===== src/rtl/vend_pkg.sv =====
// Shared types and default sizing for the vend dispatcher slice.
package vend_pkg;

  localparam int DEPTH_DEF       = 4;
  localparam int TIMEOUT_CYC_DEF = 16;
  localparam int CNT_W_DEF       = 8;

  typedef enum logic [2:0] {
    S_IDLE,
    S_ITEM_REQ,
    S_ITEM_WAIT,
    S_COIN_REQ,
    S_FAULT
  } vend_state_e;

  typedef struct packed {
    logic chg;
  } vend_evt_t;

endpackage


===== src/rtl/vend_dispatcher_if.sv =====
// Actuator-board handshakes: item motor (req/ack/done) and coin hopper (req/ack).
interface vend_dispatcher_if;

  logic item_req;
  logic item_ack;
  logic item_done;
  logic coin_req;
  logic coin_ack;

  modport master (
    output item_req,
    output coin_req,
    input  item_ack,
    input  item_done,
    input  coin_ack
  );

  modport slave (
    input  item_req,
    input  coin_req,
    output item_ack,
    output item_done,
    output coin_ack
  );

endinterface


===== src/rtl/vend_evt_fifo.sv =====
// Synchronous first-word-fall-through event queue; a push when full is
// accepted only alongside a pop.
module vend_evt_fifo
  import vend_pkg::*;
#(
  parameter int DEPTH = DEPTH_DEF,
  localparam int AW = $clog2(DEPTH)
) (
  input  logic      clk,
  input  logic      rst_n,
  input  logic      push,
  input  vend_evt_t wr_data,
  input  logic      pop,
  output vend_evt_t rd_data,
  output logic      full,
  output logic      empty,
  output logic [AW:0] count
);

  vend_evt_t     mem [DEPTH];
  logic [AW-1:0] wr_ptr;
  logic [AW-1:0] rd_ptr;
  logic          do_push;
  logic          do_pop;

  assign full    = (count == (AW+1)'(DEPTH));
  assign empty   = (count == '0);
  assign do_pop  = pop && !empty;
  assign do_push = push && (!full || do_pop);
  assign rd_data = mem[rd_ptr];

  // NOTE: storage is deliberately left out of reset; emptiness comes from
  // the pointers and count, so resetting the array would only cost flops.
  always_ff @(posedge clk) begin
    if (do_push) mem[wr_ptr] <= wr_data;
  end

  always_ff @(posedge clk or negedge rst_n) begin
    if (!rst_n) begin
      wr_ptr <= '0;
      rd_ptr <= '0;
      count  <= '0;
    end else begin
      if (do_push) wr_ptr <= wr_ptr + AW'(1);
      if (do_pop)  rd_ptr <= rd_ptr + AW'(1);
      count <= count + (AW+1)'(do_push) - (AW+1)'(do_pop);
    end
  end

endmodule


===== src/rtl/vend_dispatcher.sv =====
// Queues vend events and sequences the item motor and coin hopper
// handshakes, with a done-timeout that parks the FSM in FAULT.
module vend_dispatcher
  import vend_pkg::*;
#(
  parameter int DEPTH       = DEPTH_DEF,
  parameter int TIMEOUT_CYC = TIMEOUT_CYC_DEF,
  parameter int CNT_W       = CNT_W_DEF
) (
  input  logic                    clk,
  input  logic                    rst_n,
  input  logic                    dispense,
  input  logic                    change,
  input  logic                    clear_fault,
  vend_dispatcher_if.master       act,
  output logic                    busy,
  output logic                    fault,
  output logic                    overflow,
  output logic [$clog2(DEPTH):0]  fifo_count,
  output logic [CNT_W-1:0]        vend_count
);

  localparam int TMO_W = (TIMEOUT_CYC > 2) ? $clog2(TIMEOUT_CYC) : 1;
  localparam logic [TMO_W-1:0] TMO_LAST = TMO_W'(TIMEOUT_CYC - 1);

  vend_state_e      state;
  logic [TMO_W-1:0] tmo_cnt;
  logic             chg_q;
  vend_evt_t        push_evt;
  vend_evt_t        head_evt;
  logic             fifo_full;
  logic             fifo_empty;
  logic             fifo_pop;

  assign push_evt.chg = change;
  assign fifo_pop     = (state == S_IDLE) && !fifo_empty;
  assign busy         = (state != S_IDLE) || (fifo_count != '0);

  vend_evt_fifo #(.DEPTH(DEPTH)) u_fifo (
    .clk     (clk),
    .rst_n   (rst_n),
    .push    (dispense),
    .wr_data (push_evt),
    .pop     (fifo_pop),
    .rd_data (head_evt),
    .full    (fifo_full),
    .empty   (fifo_empty),
    .count   (fifo_count)
  );

  // NOTE: every register here uses <= so all branches see pre-edge values;
  // a blocking update would leak into later decisions in the same cycle.
  always_ff @(posedge clk or negedge rst_n) begin
    if (!rst_n) begin
      state        <= S_IDLE;
      act.item_req <= 1'b0;
      act.coin_req <= 1'b0;
      fault        <= 1'b0;
      overflow     <= 1'b0;
      chg_q        <= 1'b0;
      tmo_cnt      <= '0;
      vend_count   <= '0;
    end else begin
      if (dispense && fifo_full && !fifo_pop) overflow <= 1'b1;

      case (state)
        S_IDLE: begin
          if (!fifo_empty) begin
            chg_q        <= head_evt.chg;
            act.item_req <= 1'b1;
            state        <= S_ITEM_REQ;
          end
        end
        S_ITEM_REQ: begin
          if (act.item_ack) begin
            act.item_req <= 1'b0;
            tmo_cnt      <= '0;
            state        <= S_ITEM_WAIT;
          end
        end
        S_ITEM_WAIT: begin
          // done is tested first so a drop on the last allowed cycle still counts
          if (act.item_done) begin
            vend_count <= vend_count + CNT_W'(1);
            if (chg_q) begin
              act.coin_req <= 1'b1;
              state        <= S_COIN_REQ;
            end else begin
              state <= S_IDLE;
            end
          end else if (tmo_cnt == TMO_LAST) begin
            fault <= 1'b1;
            state <= S_FAULT;
          end else begin
            tmo_cnt <= tmo_cnt + TMO_W'(1);
          end
        end
        S_COIN_REQ: begin
          if (act.coin_ack) begin
            act.coin_req <= 1'b0;
            state        <= S_IDLE;
          end
        end
        S_FAULT: begin
          if (clear_fault) begin
            fault <= 1'b0;
            state <= S_IDLE;
          end
        end
        default: state <= S_IDLE;
      endcase
    end
  end

endmodule


===== src/flat_wrapper.sv =====
// flat-port wrapper written by rule: the top's interface ports become plain ports
module vend_dispatcher_flat import vend_pkg::*;
#(
  parameter int DEPTH       = DEPTH_DEF,
  parameter int TIMEOUT_CYC = TIMEOUT_CYC_DEF,
  parameter int CNT_W       = CNT_W_DEF
)
  (clk, rst_n, dispense, change, clear_fault, busy, fault, overflow, fifo_count, vend_count, act_item_req, act_coin_req, act_item_ack, act_item_done, act_coin_ack);
  vend_dispatcher_if act_i ();
  input  logic clk;
  input  logic rst_n;
  input  logic dispense;
  input  logic change;
  input  logic clear_fault;
  output logic busy;
  output logic fault;
  output logic overflow;
  output logic [$clog2(DEPTH):0] fifo_count;
  output logic [CNT_W-1:0] vend_count;
  output wire logic [$bits(act_i.item_req)-1:0] act_item_req;
  output wire logic [$bits(act_i.coin_req)-1:0] act_coin_req;
  input wire logic [$bits(act_i.item_ack)-1:0] act_item_ack;
  input wire logic [$bits(act_i.item_done)-1:0] act_item_done;
  input wire logic [$bits(act_i.coin_ack)-1:0] act_coin_ack;
  assign act_item_req = act_i.item_req;
  assign act_coin_req = act_i.coin_req;
  assign act_i.item_ack = act_item_ack;
  assign act_i.item_done = act_item_done;
  assign act_i.coin_ack = act_coin_ack;
  vend_dispatcher #(.DEPTH(DEPTH), .TIMEOUT_CYC(TIMEOUT_CYC), .CNT_W(CNT_W)) u_core (.clk(clk), .rst_n(rst_n), .dispense(dispense), .change(change), .clear_fault(clear_fault), .act(act_i), .busy(busy), .fault(fault), .overflow(overflow), .fifo_count(fifo_count), .vend_count(vend_count));
endmodule

===== config.mk =====
export PLATFORM = asap7
export DESIGN_NAME = vend_dispatcher_flat
export DESIGN_NICKNAME = d
export VERILOG_FILES = /design/src/rtl/vend_pkg.sv /design/src/rtl/vend_dispatcher_if.sv /design/src/rtl/vend_evt_fifo.sv /design/src/rtl/vend_dispatcher.sv /design/src/flat_wrapper.sv
export SDC_FILE = /design/constraint.sdc
export NUM_CORES = 1
export LEC_CHECK = 0
export ABC_AREA = 1
export BUFFER_PORTS_ARGS = -buffer_cell BUFx2_ASAP7_75t_R
export CORE_ASPECT_RATIO = 1.5
export CORE_MARGIN = 1.2
export CORE_UTILIZATION = 40
export CORNER = TC
export DETAILED_ROUTE_END_ITERATION = 8
export GPL_ROUTABILITY_DRIVEN = 0
export PLACE_DENSITY = 0.64
export RECOVER_POWER = 100
export SYNTH_ARGS = -nofsm -noshare
export SYNTH_HDL_FRONTEND = slang
export SYNTH_HIERARCHICAL = 1
export SYNTH_MINIMUM_KEEP_SIZE = 0
export SYNTH_SLANG_ARGS = --single-unit

===== constraint.sdc =====
# times in ps, capacitances in fF
create_clock -name clk -period 1130 [get_ports clk]
set_input_delay 169.5 -clock clk [delete_from_list [all_inputs] [get_ports clk]]
set_output_delay 169.5 -clock clk [all_outputs]
set_load 2 [all_outputs]

Word level (Yosys, flattened, before mapping)
Memory sizes are Yosys's and may differ from the RTL's. A register that Yosys moved wholly into a read port is not among the register bits. Index checks and enable logic that the tools add are counted.

Bits in registers: 26. Memory bits (writable): 4. Input bits: 8. Output and inout port bits: 16. Word-level logic and storage cells: 85. Memories: 1.

Memories: u_core.u_fifo.mem (words 4, width 1, read ports 1, clocked after memory_dff 1, write ports 1, RTL line vend_evt_fifo.sv:20) `vend_evt_t mem [DEPTH];`.

$add $sub $neg: 6. Equality and inequality tests: 16. Mux-type cells: 25. Bitwise operators: 1. Reductions and logical operators: 26.

Operator list (number): two-way mux 3 bit (6); one-hot mux 3 bit (5 select lines) (1); inequality test 2 bit (second input constant) (7); two-way mux 4 bit (3); AND reduction 4 bit (3); two-way mux 1 bit (10); adder 8 x 1 -> 8 bit (second input constant) (1); one-hot mux 4 bit (2 select lines) (1); nonzero test 2 bit (4); equality test 3 x 2 -> 1 bit (second input constant) (2); equality test 3 bit (second input constant) (2); logical NOT 3 bit (2); one-hot mux 1 bit (2 select lines) (3); nonzero test 3 bit (2); logical AND 1 bit (5); AND reduction 5 bit (1); adder 2 x 1 -> 2 bit (second input constant) (2); adder 4 x 1 -> 4 bit (second input constant) (1); equality test 4 bit (second input constant) (1); logical NOT 1 bit (4); inequality test 2 x 1 -> 1 bit (second input constant) (2); AND reduction 2 bit (2); adder 3 x 1 -> 3 bit (1); equality test 3 x 1 -> 1 bit (second input constant) (1); 6 further kinds (7).

Longest topological paths before layout
Gate-level depths: netlist of the first run.

Word-level depth: 8. Depth in mapped cells: 11.

Modules after synthesis
Netlist of the first run, hierarchy kept.

By module, submodules not included: vend_dispatcher (times used 1, cells each 136, area an instance 19.552 sq um, seq. area each 7.582 sq um); vend_evt_fifo (times used 1, cells each 69, area an instance 9.550 sq um, seq. area each 3.820 sq um).

Worst setup path before layout of the first run
OpenSTA, ideal clock, no wires.

Path kind: register to register. Start point: reg u_core.state[0]. End point: reg u_core.u_fifo.count[2]. Setup time: 19.0 ps. Arrival time: 359.9 ps. Required time: 1111.0 ps. Path slack: 751.1 ps. Cell stages (with the launch flop): 12. Path buffers: 0. Clock period less this slack: 378.9 ps. Path through: DFFASRHQNx1 > NAND2x1 > NOR2x1 > INVx1 > NOR2x2 > OAI21x1 > NOR2x2 > INVx3 > AO21x1 > FAx1 > XOR2x2 > XOR2x2.

Longest elaborated chain between the ends: 7.

Ends and longest elaborated chain: from (decl) (RTL line vend_dispatcher.sv:26) `vend_state_e state;`; from (signal assigned) (RTL line vend_dispatcher.sv:55) `state <= S_IDLE;`; from (signal assigned) (RTL line vend_dispatcher.sv:71) `state <= S_ITEM_REQ;`; from (signal assigned) (RTL line vend_dispatcher.sv:78) `state <= S_ITEM_WAIT;`; logical NOT 3 bit * (RTL line vend_dispatcher.sv:36) `assign fifo_pop = (state == S_IDLE) && !fifo_empty;`; logical AND 1 bit * (RTL line vend_dispatcher.sv:36); via u_core.fifo_pop (RTL line vend_dispatcher.sv:33) `logic fifo_pop;`; logical AND 1 bit * (RTL line vend_evt_fifo.sv:28) `assign do_pop = pop && !empty;`; logical OR 1 bit (RTL line vend_evt_fifo.sv:29) `assign do_push = push && (!full || do_pop);`; logical AND 1 bit (RTL line vend_evt_fifo.sv:29); adder 3 x 1 -> 3 bit (RTL line vend_evt_fifo.sv:46) `count <= count + (AW+1)'(do_push) - (AW+1)'(do_pop);`; subtractor 3 x 1 -> 3 bit * (RTL line vend_evt_fifo.sv:46); to (signal assigned) (RTL line vend_evt_fifo.sv:46); to (decl) (RTL line vend_evt_fifo.sv:17) `output logic [AW:0] count`.

The timed path passes the listed nets; every way through them passes the cells marked *. A chain may end at the register's enable or synchronous reset.

Worst setup path after layout of the first run
Start point: reg u_core.state[1]. End point: out busy.

Longest elaborated chain between the ends: 2.

Ends and longest elaborated chain: nonzero test 3 bit (RTL line vend_dispatcher.sv:37) `assign busy = (state != S_IDLE) || (fifo_count != '0);`; logical OR 1 bit (RTL line vend_dispatcher.sv:37); to (decl) (RTL line flat_wrapper.sv:15) `output logic busy;`.

Every way passes these cells.

==> results_dict.tcl, run 1 <==
set metrics [dict create \
    vias_per_cell 5.14 \
    drive_gt1_share_pct 26.9 \
    first_pass_iters 2 \
    postSynthAreaPerCell_sq_um 0.142 \
    fin_skew_ps 4.47 \
    synth.ff_latch_count 31 \
    clk_pin_slew_worst_paths_ps 31 \
    ant_nets 0 \
    drt_iter0_drc 5 \
    grt_overflow 0 \
    cts_max_level 2 \
    clockRootBuffer "BUFx2" \
    cts_resized 0 \
    cts_buffers 5 \
    std_cell_rows 38 \
    synthDistinctLibCells 29 \
    finalHoldViolCount 0 \
    crit_end "busy" \
    synth_cells 205 \
    vias 1728 \
    route.detailed.drc 0 \
    ios 24 \
    min_period_over_period_pct 38.6 \
    wl_per_cell_microns 1.33 \
    cp.required_ps 961 \
    worst_r2r_endpoint "u_core/u_fifo/count[2]$_DFF_PN0_" \
    die-area_sq_um 120 \
    rsz0062_at_grt "no" \
    max-cap-violations 0 \
    postCtsSetupRepairBufs 0 \
    syn_to_final_growth_pct 17.7 \
    dp_hpwl_microns 362 \
    synth.area.top_cells "DFFASRHQNx1 35%, OAI21x1 8.4%, XOR2x2 7.2%" \
    synth_top_cell_area_share_pct 35.2 \
    synth_top_cell_by_area "DFFASRHQNx1" \
    grt_pass1_vias 1740 \
    startpoint_type "flip-flop" \
    synth-main-ff-cell "DFFASRHQNx1" \
    ys_seq_area_share_pct 39.2 \
    dp_slack_ps 731 \
    p_per_area_nw_per_um2 6130 \
    postSynth.asyncResetShare_pct 87.1 \
    cts_max_path_buffers 2 \
    cts.sink_count 31 \
    max_clock_freq_mhz 2290 \
    place.port_buffers 23 \
    wirelength_microns 448 \
    rrSetupSlack_ps 709 \
    hold_path.class "reg -> reg" \
    ir_worst_vdd_mv 1.00 \
    status "finished clean" \
    slew_headroom_pct 53.5 \
    final_nets 268 \
    crit_path_end_kind "output port" \
    grt_max_degree 28 \
    slew_violations 0 \
    synthTopCellsByCount "37 x INVx1, 27 x DFFASRHQNx1, 21 x NAND2x1, 21 x OAI21x1, 14 x NOR2x1" \
    synth_area_sq_um 29.1 \
    grt_pass1_wl_microns 768 \
    worst_slew_pin_slew_ps 149 \
    crit_arrival_ps 267 \
    post-route-min-period_ps 437 \
    p_leak_nw 21.3 \
    tns_ps 0 \
    finalSetupViolCount 0 \
    cts_tree "done" \
    worstSetupPathType "reg -> out" \
    synth-warning-count 34 \
    grtUsageTotal_pct 5.07 \
    diodes 0 \
    start_util_pct 41.0 \
    yosysMostFrequentCell "INVx1" \
    r2r_cells 11 \
    r2r-start "u_core/state[0]$_DFFE_PN0P_" \
    cts_hold_buf 0 \
    core_sq_um 70.9 \
    clk_latency_ps 52 \
    path_max_fanout 5 \
    die_w_microns 9.36 \
    fin_ws_ps 693 \
    critPathLaunch "u_core/state[1]$_DFFE_PN0P_" \
    die_y_microns 12.8 \
]
==> kinds of logic after synthesis <==
kind of cell	Yosys count	synth area share [%]
AOI/OAI and AO/OA	37	14.6
xor gates and xnor gates	13	7.16
adders and majority gates	1	0.701
buffers and inverters	44	7.52
DFF	31	39.2
other	2	0.301
and+or+nand+nor	77	30.6
==> final cells by class <==
type | instances | area (sq um)
multi-input cells | 128 | 15.0
repair buffers | 23 | 1.68
inverters | 43 | 2.00
flip-flops and latches | 31 | 11.4
fillers | 393 | 36.7
well taps | 76 | 2.22
tie cells | 27 | 1.18
clock buffers | 8 | 0.787
==> state kept, by name (all words and copies together) (netlist names) <==
signal,count
u_core/vend_count,8
u_core/tmo_cnt,4
u_core/u_fifo/mem,4
u_core/state,3
u_core/u_fifo/count,3
u_core/u_fifo/rd_ptr,2
u_core/u_fifo/wr_ptr,2
u_core/act.coin_req,1
u_core/act.item_req,1
u_core/chg_q,1
u_core/fault,1
u_core/overflow,1
==> per-layer routing <==
metal / wire [microns] / share of wire [%] / track usage (%)
M2: 159 / 35 / 9.02
M3: 252 / 56 / 11.5
M4: 17 / 3.8 / 1.62
M5: 19 / 4.2 / 2.40
M6: 0 / 0 / 0
M7: 0 / 0 / 0
==> placed cells by master (no fill, tap or decap), types with 9 or more instances in the layout <==
master,n
INVx1,38
BUFx2,29
DFFASRHQNx1,27
TIEHIx1,27
NAND2x1,22
OAI21x1,21
NOR2x1,16
XOR2x2,13
NAND3x1,11
NAND2x2,9
==> where the power goes <==
group / internal [mW] / switching, mW / total, mW
Clock: 0.0112 / 0.0112 / 0.0225
Combinational: 0.0499 / 0.0663 / 0.116
Sequential: 0.0538 / 0.0176 / 0.0714
==> critical path, stage by stage (launching register included) <==
cell and delay (ps):
DFFASRHQNx1 88, NAND2x1 25, NOR2x1 20, INVx1 21, OR4x1 36, BUFx2 23
==> metrics by stage <==
stage	power, mW	cells	area (sq um)	hold WS [ps]	util [%]
detailed placement	0.194	328	33.9	56.7	47.9
global placement	0.193	328	33.9	56.5	47.9
floorplan	0.176	230	30.2	53.6	-
finish	0.210	336	34.2	54.9	48.3
global route	0.219	336	34.2	56.7	48.3
CTS	0.216	336	34.7	55.4	49.0
==> worst min path at each step <==
stage / start / endpoint / slack (ps) / cells past startpoint
6_report: u_core/act.coin_req$_DFFE_PN0P_ / u_core/act.coin_req$_DFFE_PN0P_ / 55 / 1
2_1_floorplan: u_core/overflow$_DFFE_PN0P_ / u_core/overflow$_DFFE_PN0P_ / 54 / 1
4_1_cts: u_core/act.coin_req$_DFFE_PN0P_ / u_core/act.coin_req$_DFFE_PN0P_ / 55 / 1
5_1_grt: u_core/act.coin_req$_DFFE_PN0P_ / u_core/act.coin_req$_DFFE_PN0P_ / 57 / 1
3_5_place_dp: u_core/act.coin_req$_DFFE_PN0P_ / u_core/act.coin_req$_DFFE_PN0P_ / 57 / 1
3_3_place_gp: u_core/act.coin_req$_DFFE_PN0P_ / u_core/act.coin_req$_DFFE_PN0P_ / 57 / 1
Power figures use the tool's default switching activity.
==> run 2, diff against run 1 <==
ABC_AREA = 0   (was 1)
clock period = 435 ps   (was 1130 ps; I/O delays follow)
==> run 2 against run 1 <==
  * Critical endpoint is now u_core/u_fifo/count[2]$_DFF_PN0_
  * Final cell count shrank 12%
  * Clock skew grew 0.95 ps
  * Total power grew 130%
  * Cell area is 14% lower
  * Utilization rose by 2.7 points
  * Highest routed layer unchanged
==> results_dict.tcl, run 2 <==
set metrics [dict create \
    nFillCells 340 \
    seqPwrFrac_pct 38.4 \
    synth_compound_area_share_pct 15.6 \
    hold_path.class "in -> async" \
    die_y_microns 12.0 \
    yosysMostFrequentCell "INVx1" \
    first_pass_iters 2 \
    synth_area_sq_um 24.5 \
    clockRootBuffer "BUFx2" \
    tns_ps 0 \
    rrSetupSlack_ps 61 \
    largest_reg_flops 8 \
    r2r-start "u_core/state[2]$_DFFE_PN0P_" \
    dp_hpwl_microns 313 \
    synth_top_cell_area_share_pct 41.8 \
    cts_max_level 2 \
    ys_seq_area_share_pct 46.5 \
    vias 1617 \
    min_period_over_period_pct 85.9 \
    cp_top_family "simple AND/OR/NAND/NOR gates" \
    synth.area.top_cells "DFFASRHQNx1 42%, XNOR2x2 5.9%, INVx1 5.4%" \
    worstSetupPathType "reg -> reg" \
    grt_overflow 0 \
    clk_pin_slew_worst_paths_ps 35 \
    drt_iter0_drc 28 \
    die-area_sq_um 105 \
    core_sq_um 58.0 \
    ir_worst_vdd_mv 2.62 \
    p_leak_nw 18.2 \
    synth.ff_latch_count 31 \
    synth_comb_area_leader "simple AND/OR/NAND/NOR gates" \
    regMostFlops "u_core/vend_count" \
    synth_cells 174 \
    cpPeakStageDelay_ps 89 \
    final_area_sq_um 29.6 \
    grt_pass1_vias 1603 \
    place_area_sq_um 28.9 \
    drive_gt1_share_pct 28.2 \
    slew_violations 0 \
    p_switching_mw 0.192 \
    syn_to_final_growth_pct 20.8 \
    cts.sink_count 31 \
    final_nets 235 \
    wl_per_cell_microns 1.37 \
    std_cell_rows 34 \
    status "finished clean" \
    intPower_mw 0.287 \
    p_per_area_nw_per_um2 16200 \
    cts_hold_buf 0 \
    crit_path_end_kind "flip-flop" \
    postCtsSetupRepairBufs 0 \
    start_util_pct 42.2 \
    synthAdderAreaFrac_pct 0.833 \
    final_cell_mix "31 x INVx1, 29 x BUFx2, 27 x DFFASRHQNx1, 27 x TIEHIx1, 12 x AO21x1" \
    synth_top_cell_by_area "DFFASRHQNx1" \
    synthSimpleGateAreaFrac_pct 20.3 \
    fin_skew_ps 5.42 \
    grt_pass1_wl_microns 690 \
    worst_slew_pin_slew_ps 121 \
    top_regs "u_core/vend_count: 8 flops, u_core/tmo_cnt: 4 flops, u_core/u_fifo/mem: 4 flops" \
    p_sw_share_pct 40.1 \
    path_max_fanout 8 \
    startpoint_type "flip-flop" \
    vias_per_cell 5.48 \
    cp_slowest_cell "DFFASRHQNx1" \
    path_cells "INVx1, OR3x1, NOR2x1, OA211x2, OR3x1, NAND2x1, FAx1, XNOR2x2, XNOR2x2" \
    p_comb_share_pct 49.8 \
    ant_nets 0 \
    post-route-min-period_ps 374 \
    cts_buffers 5 \
    wirelength_microns 404 \
    finalHoldViolCount 0 \
    max-cap-violations 0 \
    route.detailed.drc 0 \
    ios 24 \
    postSynth.asyncResetShare_pct 87.1 \
    synthDistinctLibCells 29 \
    crit_arrival_ps 414 \
    rsz0062_at_grt "no" \
    cts_max_path_buffers 2 \
    final_common_cell "INVx1" \
    die_w_microns 8.79 \
    finalSetupViolCount 0 \
    cts_tree "done" \
    grtUsageTotal_pct 5.07 \
    clk_latency_ps 53 \
    place.port_buffers 23 \
    postSynthAreaPerCell_sq_um 0.141 \
    final_util_pct 51.0 \
    clockPowerShare_pct 11.7 \
    synth-xor-area-share_pct 8.04 \
    grt_max_degree 28 \
    slew_headroom_pct 62.1 \
    synthTopCellsByCount "30 x INVx1, 27 x DFFASRHQNx1, 12 x AO21x1" \
    max_clock_freq_mhz 2680 \
    synth-warning-count 34 \
    r2r_cells 9 \
    cp_num_buf_inv 1 \
    cp.required_ps 475 \
    synth-main-ff-cell "DFFASRHQNx1" \
    cts_resized 0 \
    diodes 0 \
    worst_r2r_endpoint "u_core/u_fifo/count[2]$_DFF_PN0_" \
]
run 2: changes by cell type after synthesis, moves of 9 or more:
cell     previous run  this run
NAND2x2            10         0
NAND2x1            21         7
XNOR2x2             0         9
NAND3x1             9         0
XOR2x2             13         0
OAI21x1            21         8
run 2: final cells by class:
cell class | count | area (sq um) | area share (%)
flip-flops and latches | 31 | 11.4 | 38.5
clock inverters | 2 | 0.175 | 0.591
clock buffers | 6 | 0.569 | 1.92
inverters | 34 | 1.56 | 5.27
well taps | 68 | 1.98 | 6.70
tie cells | 27 | 1.18 | 3.99
repair buffers | 24 | 1.75 | 5.91
multi-input cells | 103 | 11.0 | 37.1
run 2: stage by stage:
step           setup slack, ps  hold slack (ps)  cells  power, mW
6_report                  61.5             27.0    295      0.479
5_1_grt                   47.5             25.8    295      0.499
4_1_cts                   65.4             25.5    295      0.483
3_5_place_dp              72.3             57.7    287      0.428
3_3_place_gp              75.6             57.6    287      0.426
2_1_floorplan             48.4             44.1    199      0.385
run 2: worst max-delay path by stage:
stage                                           from                                to  slack [ps]  depth (start not counted)
global placement    u_core/u_fifo/count[0]$_DFF_PN0_  u_core/u_fifo/count[2]$_DFF_PN0_          76                         10
floorplan           u_core/u_fifo/count[0]$_DFF_PN0_  u_core/u_fifo/count[2]$_DFF_PN0_          48                         11
finish                   u_core/state[2]$_DFFE_PN0P_  u_core/u_fifo/count[2]$_DFF_PN0_          61                          9
detailed placement  u_core/u_fifo/count[0]$_DFF_PN0_  u_core/u_fifo/count[2]$_DFF_PN0_          72                         10
global route             u_core/state[2]$_DFFE_PN0P_  u_core/u_fifo/count[2]$_DFF_PN0_          48                          9
CTS                 u_core/u_fifo/count[0]$_DFF_PN0_  u_core/u_fifo/count[2]$_DFF_PN0_          65                         10
run 2: cells by family after synthesis:
group | after synthesis
and+or+nand+nor | 54
buffers and inverters | 38
AOI/OAI and AO/OA | 36
DFF | 31
xor gates and xnor gates | 12
other | 2
adders and majority gates | 1
run 2: worst reg2reg max path, stage by stage, from the launching register on:
cell,delay [ps]
DFFASRHQNx1,89
INVx1,36
OR3x1,33
NOR2x1,19
OA211x2,44
OR3x1,39
NAND2x1,19
FAx1,22
XNOR2x2,32
XNOR2x2,28
run 2: metal layers:
metal  share of wire [%]  wire length (microns)  GRT usage [%]
M5                   4.5                     18           2.57
M6                     0                      0              0
M4                   5.9                     24           1.78
M3                    53                    214           10.9
M2                    36                    146           9.38
M7                     0                      0              0
run 2: power by group through the flow:
stage | sequential [mW] | combinational [mW] | clock (mW)
floorplan | 0.179 | 0.206 | 0
global placement | 0.187 | 0.238 | 0
detailed placement | 0.188 | 0.240 | 0
CTS | 0.185 | 0.241 | 0.0576
global route | 0.188 | 0.252 | 0.0597
finish | 0.184 | 0.239 | 0.0562
==> run 3, diff against run 2 <==
CORE_UTILIZATION = 31   (was 40)
PLACE_DENSITY = 0.54   (was 0.64)
==> run 3 against run 2 <==
  * Count of clock-buffer cells in the layout up 2
  * Combinational power is essentially flat
  * Utilization down 11 points
  * Total power barely moved
  * Critical path depth unchanged
  * Highest routed layer unchanged
==> results_dict.tcl, run 3 (same netlist as run 2, synthesis figures left out) <==
set metrics [dict create \
    status "finished clean" \
    dp_hpwl_microns 318 \
    cts_resized 0 \
    std_cell_rows 39 \
    grtUsageTotal_pct 4.33 \
    max_clock_freq_mhz 2670 \
    grt_max_degree 28 \
    route.detailed.drc 0 \
    start_util_pct 32.4 \
    diodes 0 \
    syn_to_final_growth_pct 22.1 \
    ir_worst_vdd_mv 2.21 \
    clk_pin_slew_worst_paths_ps 30 \
    slew_violations 0 \
    ios 24 \
    crit_arrival_ps 409 \
    largest_reg_flops 8 \
    cts_hold_buf 0 \
    p_per_area_nw_per_um2 16000 \
    die-area_sq_um 128 \
    crit_path_end_kind "flip-flop" \
    p_leak_nw 18.3 \
    hold_path.class "in -> async" \
    ant_nets 0 \
    cts_tree "done" \
    drt_iter0_drc 17 \
    cp.required_ps 469 \
    core_sq_um 75.6 \
    regMostFlops "u_core/vend_count" \
    place_area_sq_um 29.2 \
    cts_max_level 2 \
    cp_num_buf_inv 1 \
    drive_gt1_share_pct 28.2 \
    min_period_over_period_pct 86.2 \
    seqCellArea_sq_um 11.4 \
    vias_per_cell 5.28 \
    tns_ps 0 \
    cp_slowest_cell "DFFASRHQNx1" \
    fin_skew_ps 4.36 \
    postCtsSetupRepairBufs 0 \
    finalSetupViolCount 0 \
    die_w_microns 9.66 \
    clk_latency_ps 51 \
    path_cells "INVx1, OR3x1, NOR2x1, OA211x2, OR3x1, NAND2x1, FAx1, XNOR2x2, XNOR2x2" \
    slew_headroom_pct 61.3 \
    final_nets 235 \
    startpoint_type "flip-flop" \
    rsz0062_at_grt "no" \
    grt_pass1_vias 1597 \
    max-cap-violations 0 \
    r2r-start "u_core/state[2]$_DFFE_PN0P_" \
    grt_pass1_wl_microns 711 \
    cts_max_path_buffers 2 \
    die_y_microns 13.3 \
    post-route-min-period_ps 375 \
    finalHoldViolCount 0 \
    wl_per_cell_microns 1.36 \
    worst_slew_pin_slew_ps 124 \
    nFillCells 416 \
    final_cell_mix "31 x INVx1, 30 x BUFx2, 27 x DFFASRHQNx1, 27 x TIEHIx1, 12 x AO21x1" \
    worstSetupPathType "reg -> reg" \
    path_max_fanout 8 \
    final_area_sq_um 29.9 \
    first_pass_iters 2 \
    final_common_cell "INVx1" \
    cts_buffers 5 \
    top_regs "u_core/vend_count: 8 flops, u_core/tmo_cnt: 4 flops, u_core/u_fifo/mem: 4 flops" \
    cp_top_family "simple AND/OR/NAND/NOR gates" \
    wirelength_microns 414 \
    multiInputGateArea_sq_um 11.0 \
    place.port_buffers 23 \
    clockRootBuffer "BUFx2" \
    cpPeakStageDelay_ps 87 \
    hold_ws_ps 30.7 \
    critPathLaunch "u_core/state[2]$_DFFE_PN0P_" \
    grt_overflow 0 \
    cts.sink_count 31 \
    vias 1610 \
]
## run 3: stage by stage
| stage | util, % | std cells | power (mW) | worst slack [ps] |
|---|---|---|---|---|
| floorplan | - | 199 | 0.385 | 48.4 |
| global placement | 38.6 | 297 | 0.427 | 75.3 |
| detailed placement | 38.6 | 297 | 0.427 | 73.2 |
| CTS | 39.6 | 305 | 0.485 | 69.9 |
| global route | 39.6 | 305 | 0.501 | 49.6 |
| finish | 39.6 | 305 | 0.479 | 59.8 |
## run 3: final cells by class
class                           count  share of cell area, %
Sequential cell                    31                   38.1
Multi-Input combinational cell    103                   36.6
Tap cell                           78                   7.60
Timing Repair Buffer               24                   5.85
Inverter                           34                   5.21
Tie cell                           27                   3.95
Clock buffer                        8                   2.63
## run 3: report_power, final
group	total (mW)	switching [mW]	internal, mW
combinational	0.238	0.117	0.121
clock	0.0576	0.0284	0.0292
sequential	0.184	0.0415	0.142
## run 3: worst paths after layout
path                                               endpoint  slack, ps  cells past startpoint
setup / recovery           u_core/u_fifo/count[2]$_DFF_PN0_         60                      9
hold / removal             u_core/vend_count[2]$_DFFE_PN0P_         31                      1
setup reg to reg           u_core/u_fifo/count[2]$_DFF_PN0_         60                      9
hold reg to reg               u_core/tmo_cnt[3]$_DFFE_PN0P_         56                      1
max in group asynchronous  u_core/u_fifo/count[1]$_DFF_PN0_        376                      1
min in group clk            u_core/act.coin_req$_DFFE_PN0P_         38                      3
## run 3: routing by layer
| layer | global-route usage (%) | wire length (microns) | vias up |
|---|---|---|---|
| M7 | 0 | 0 | - |
| M6 | 0 | 0 | 0 |
| M5 | 1.89 | 17 | 0 |
| M4 | 1.93 | 30 | 16 |
| M3 | 8.89 | 217 | 58 |
| M2 | 8.49 | 149 | 897 |
| M1 | - | - | 639 |
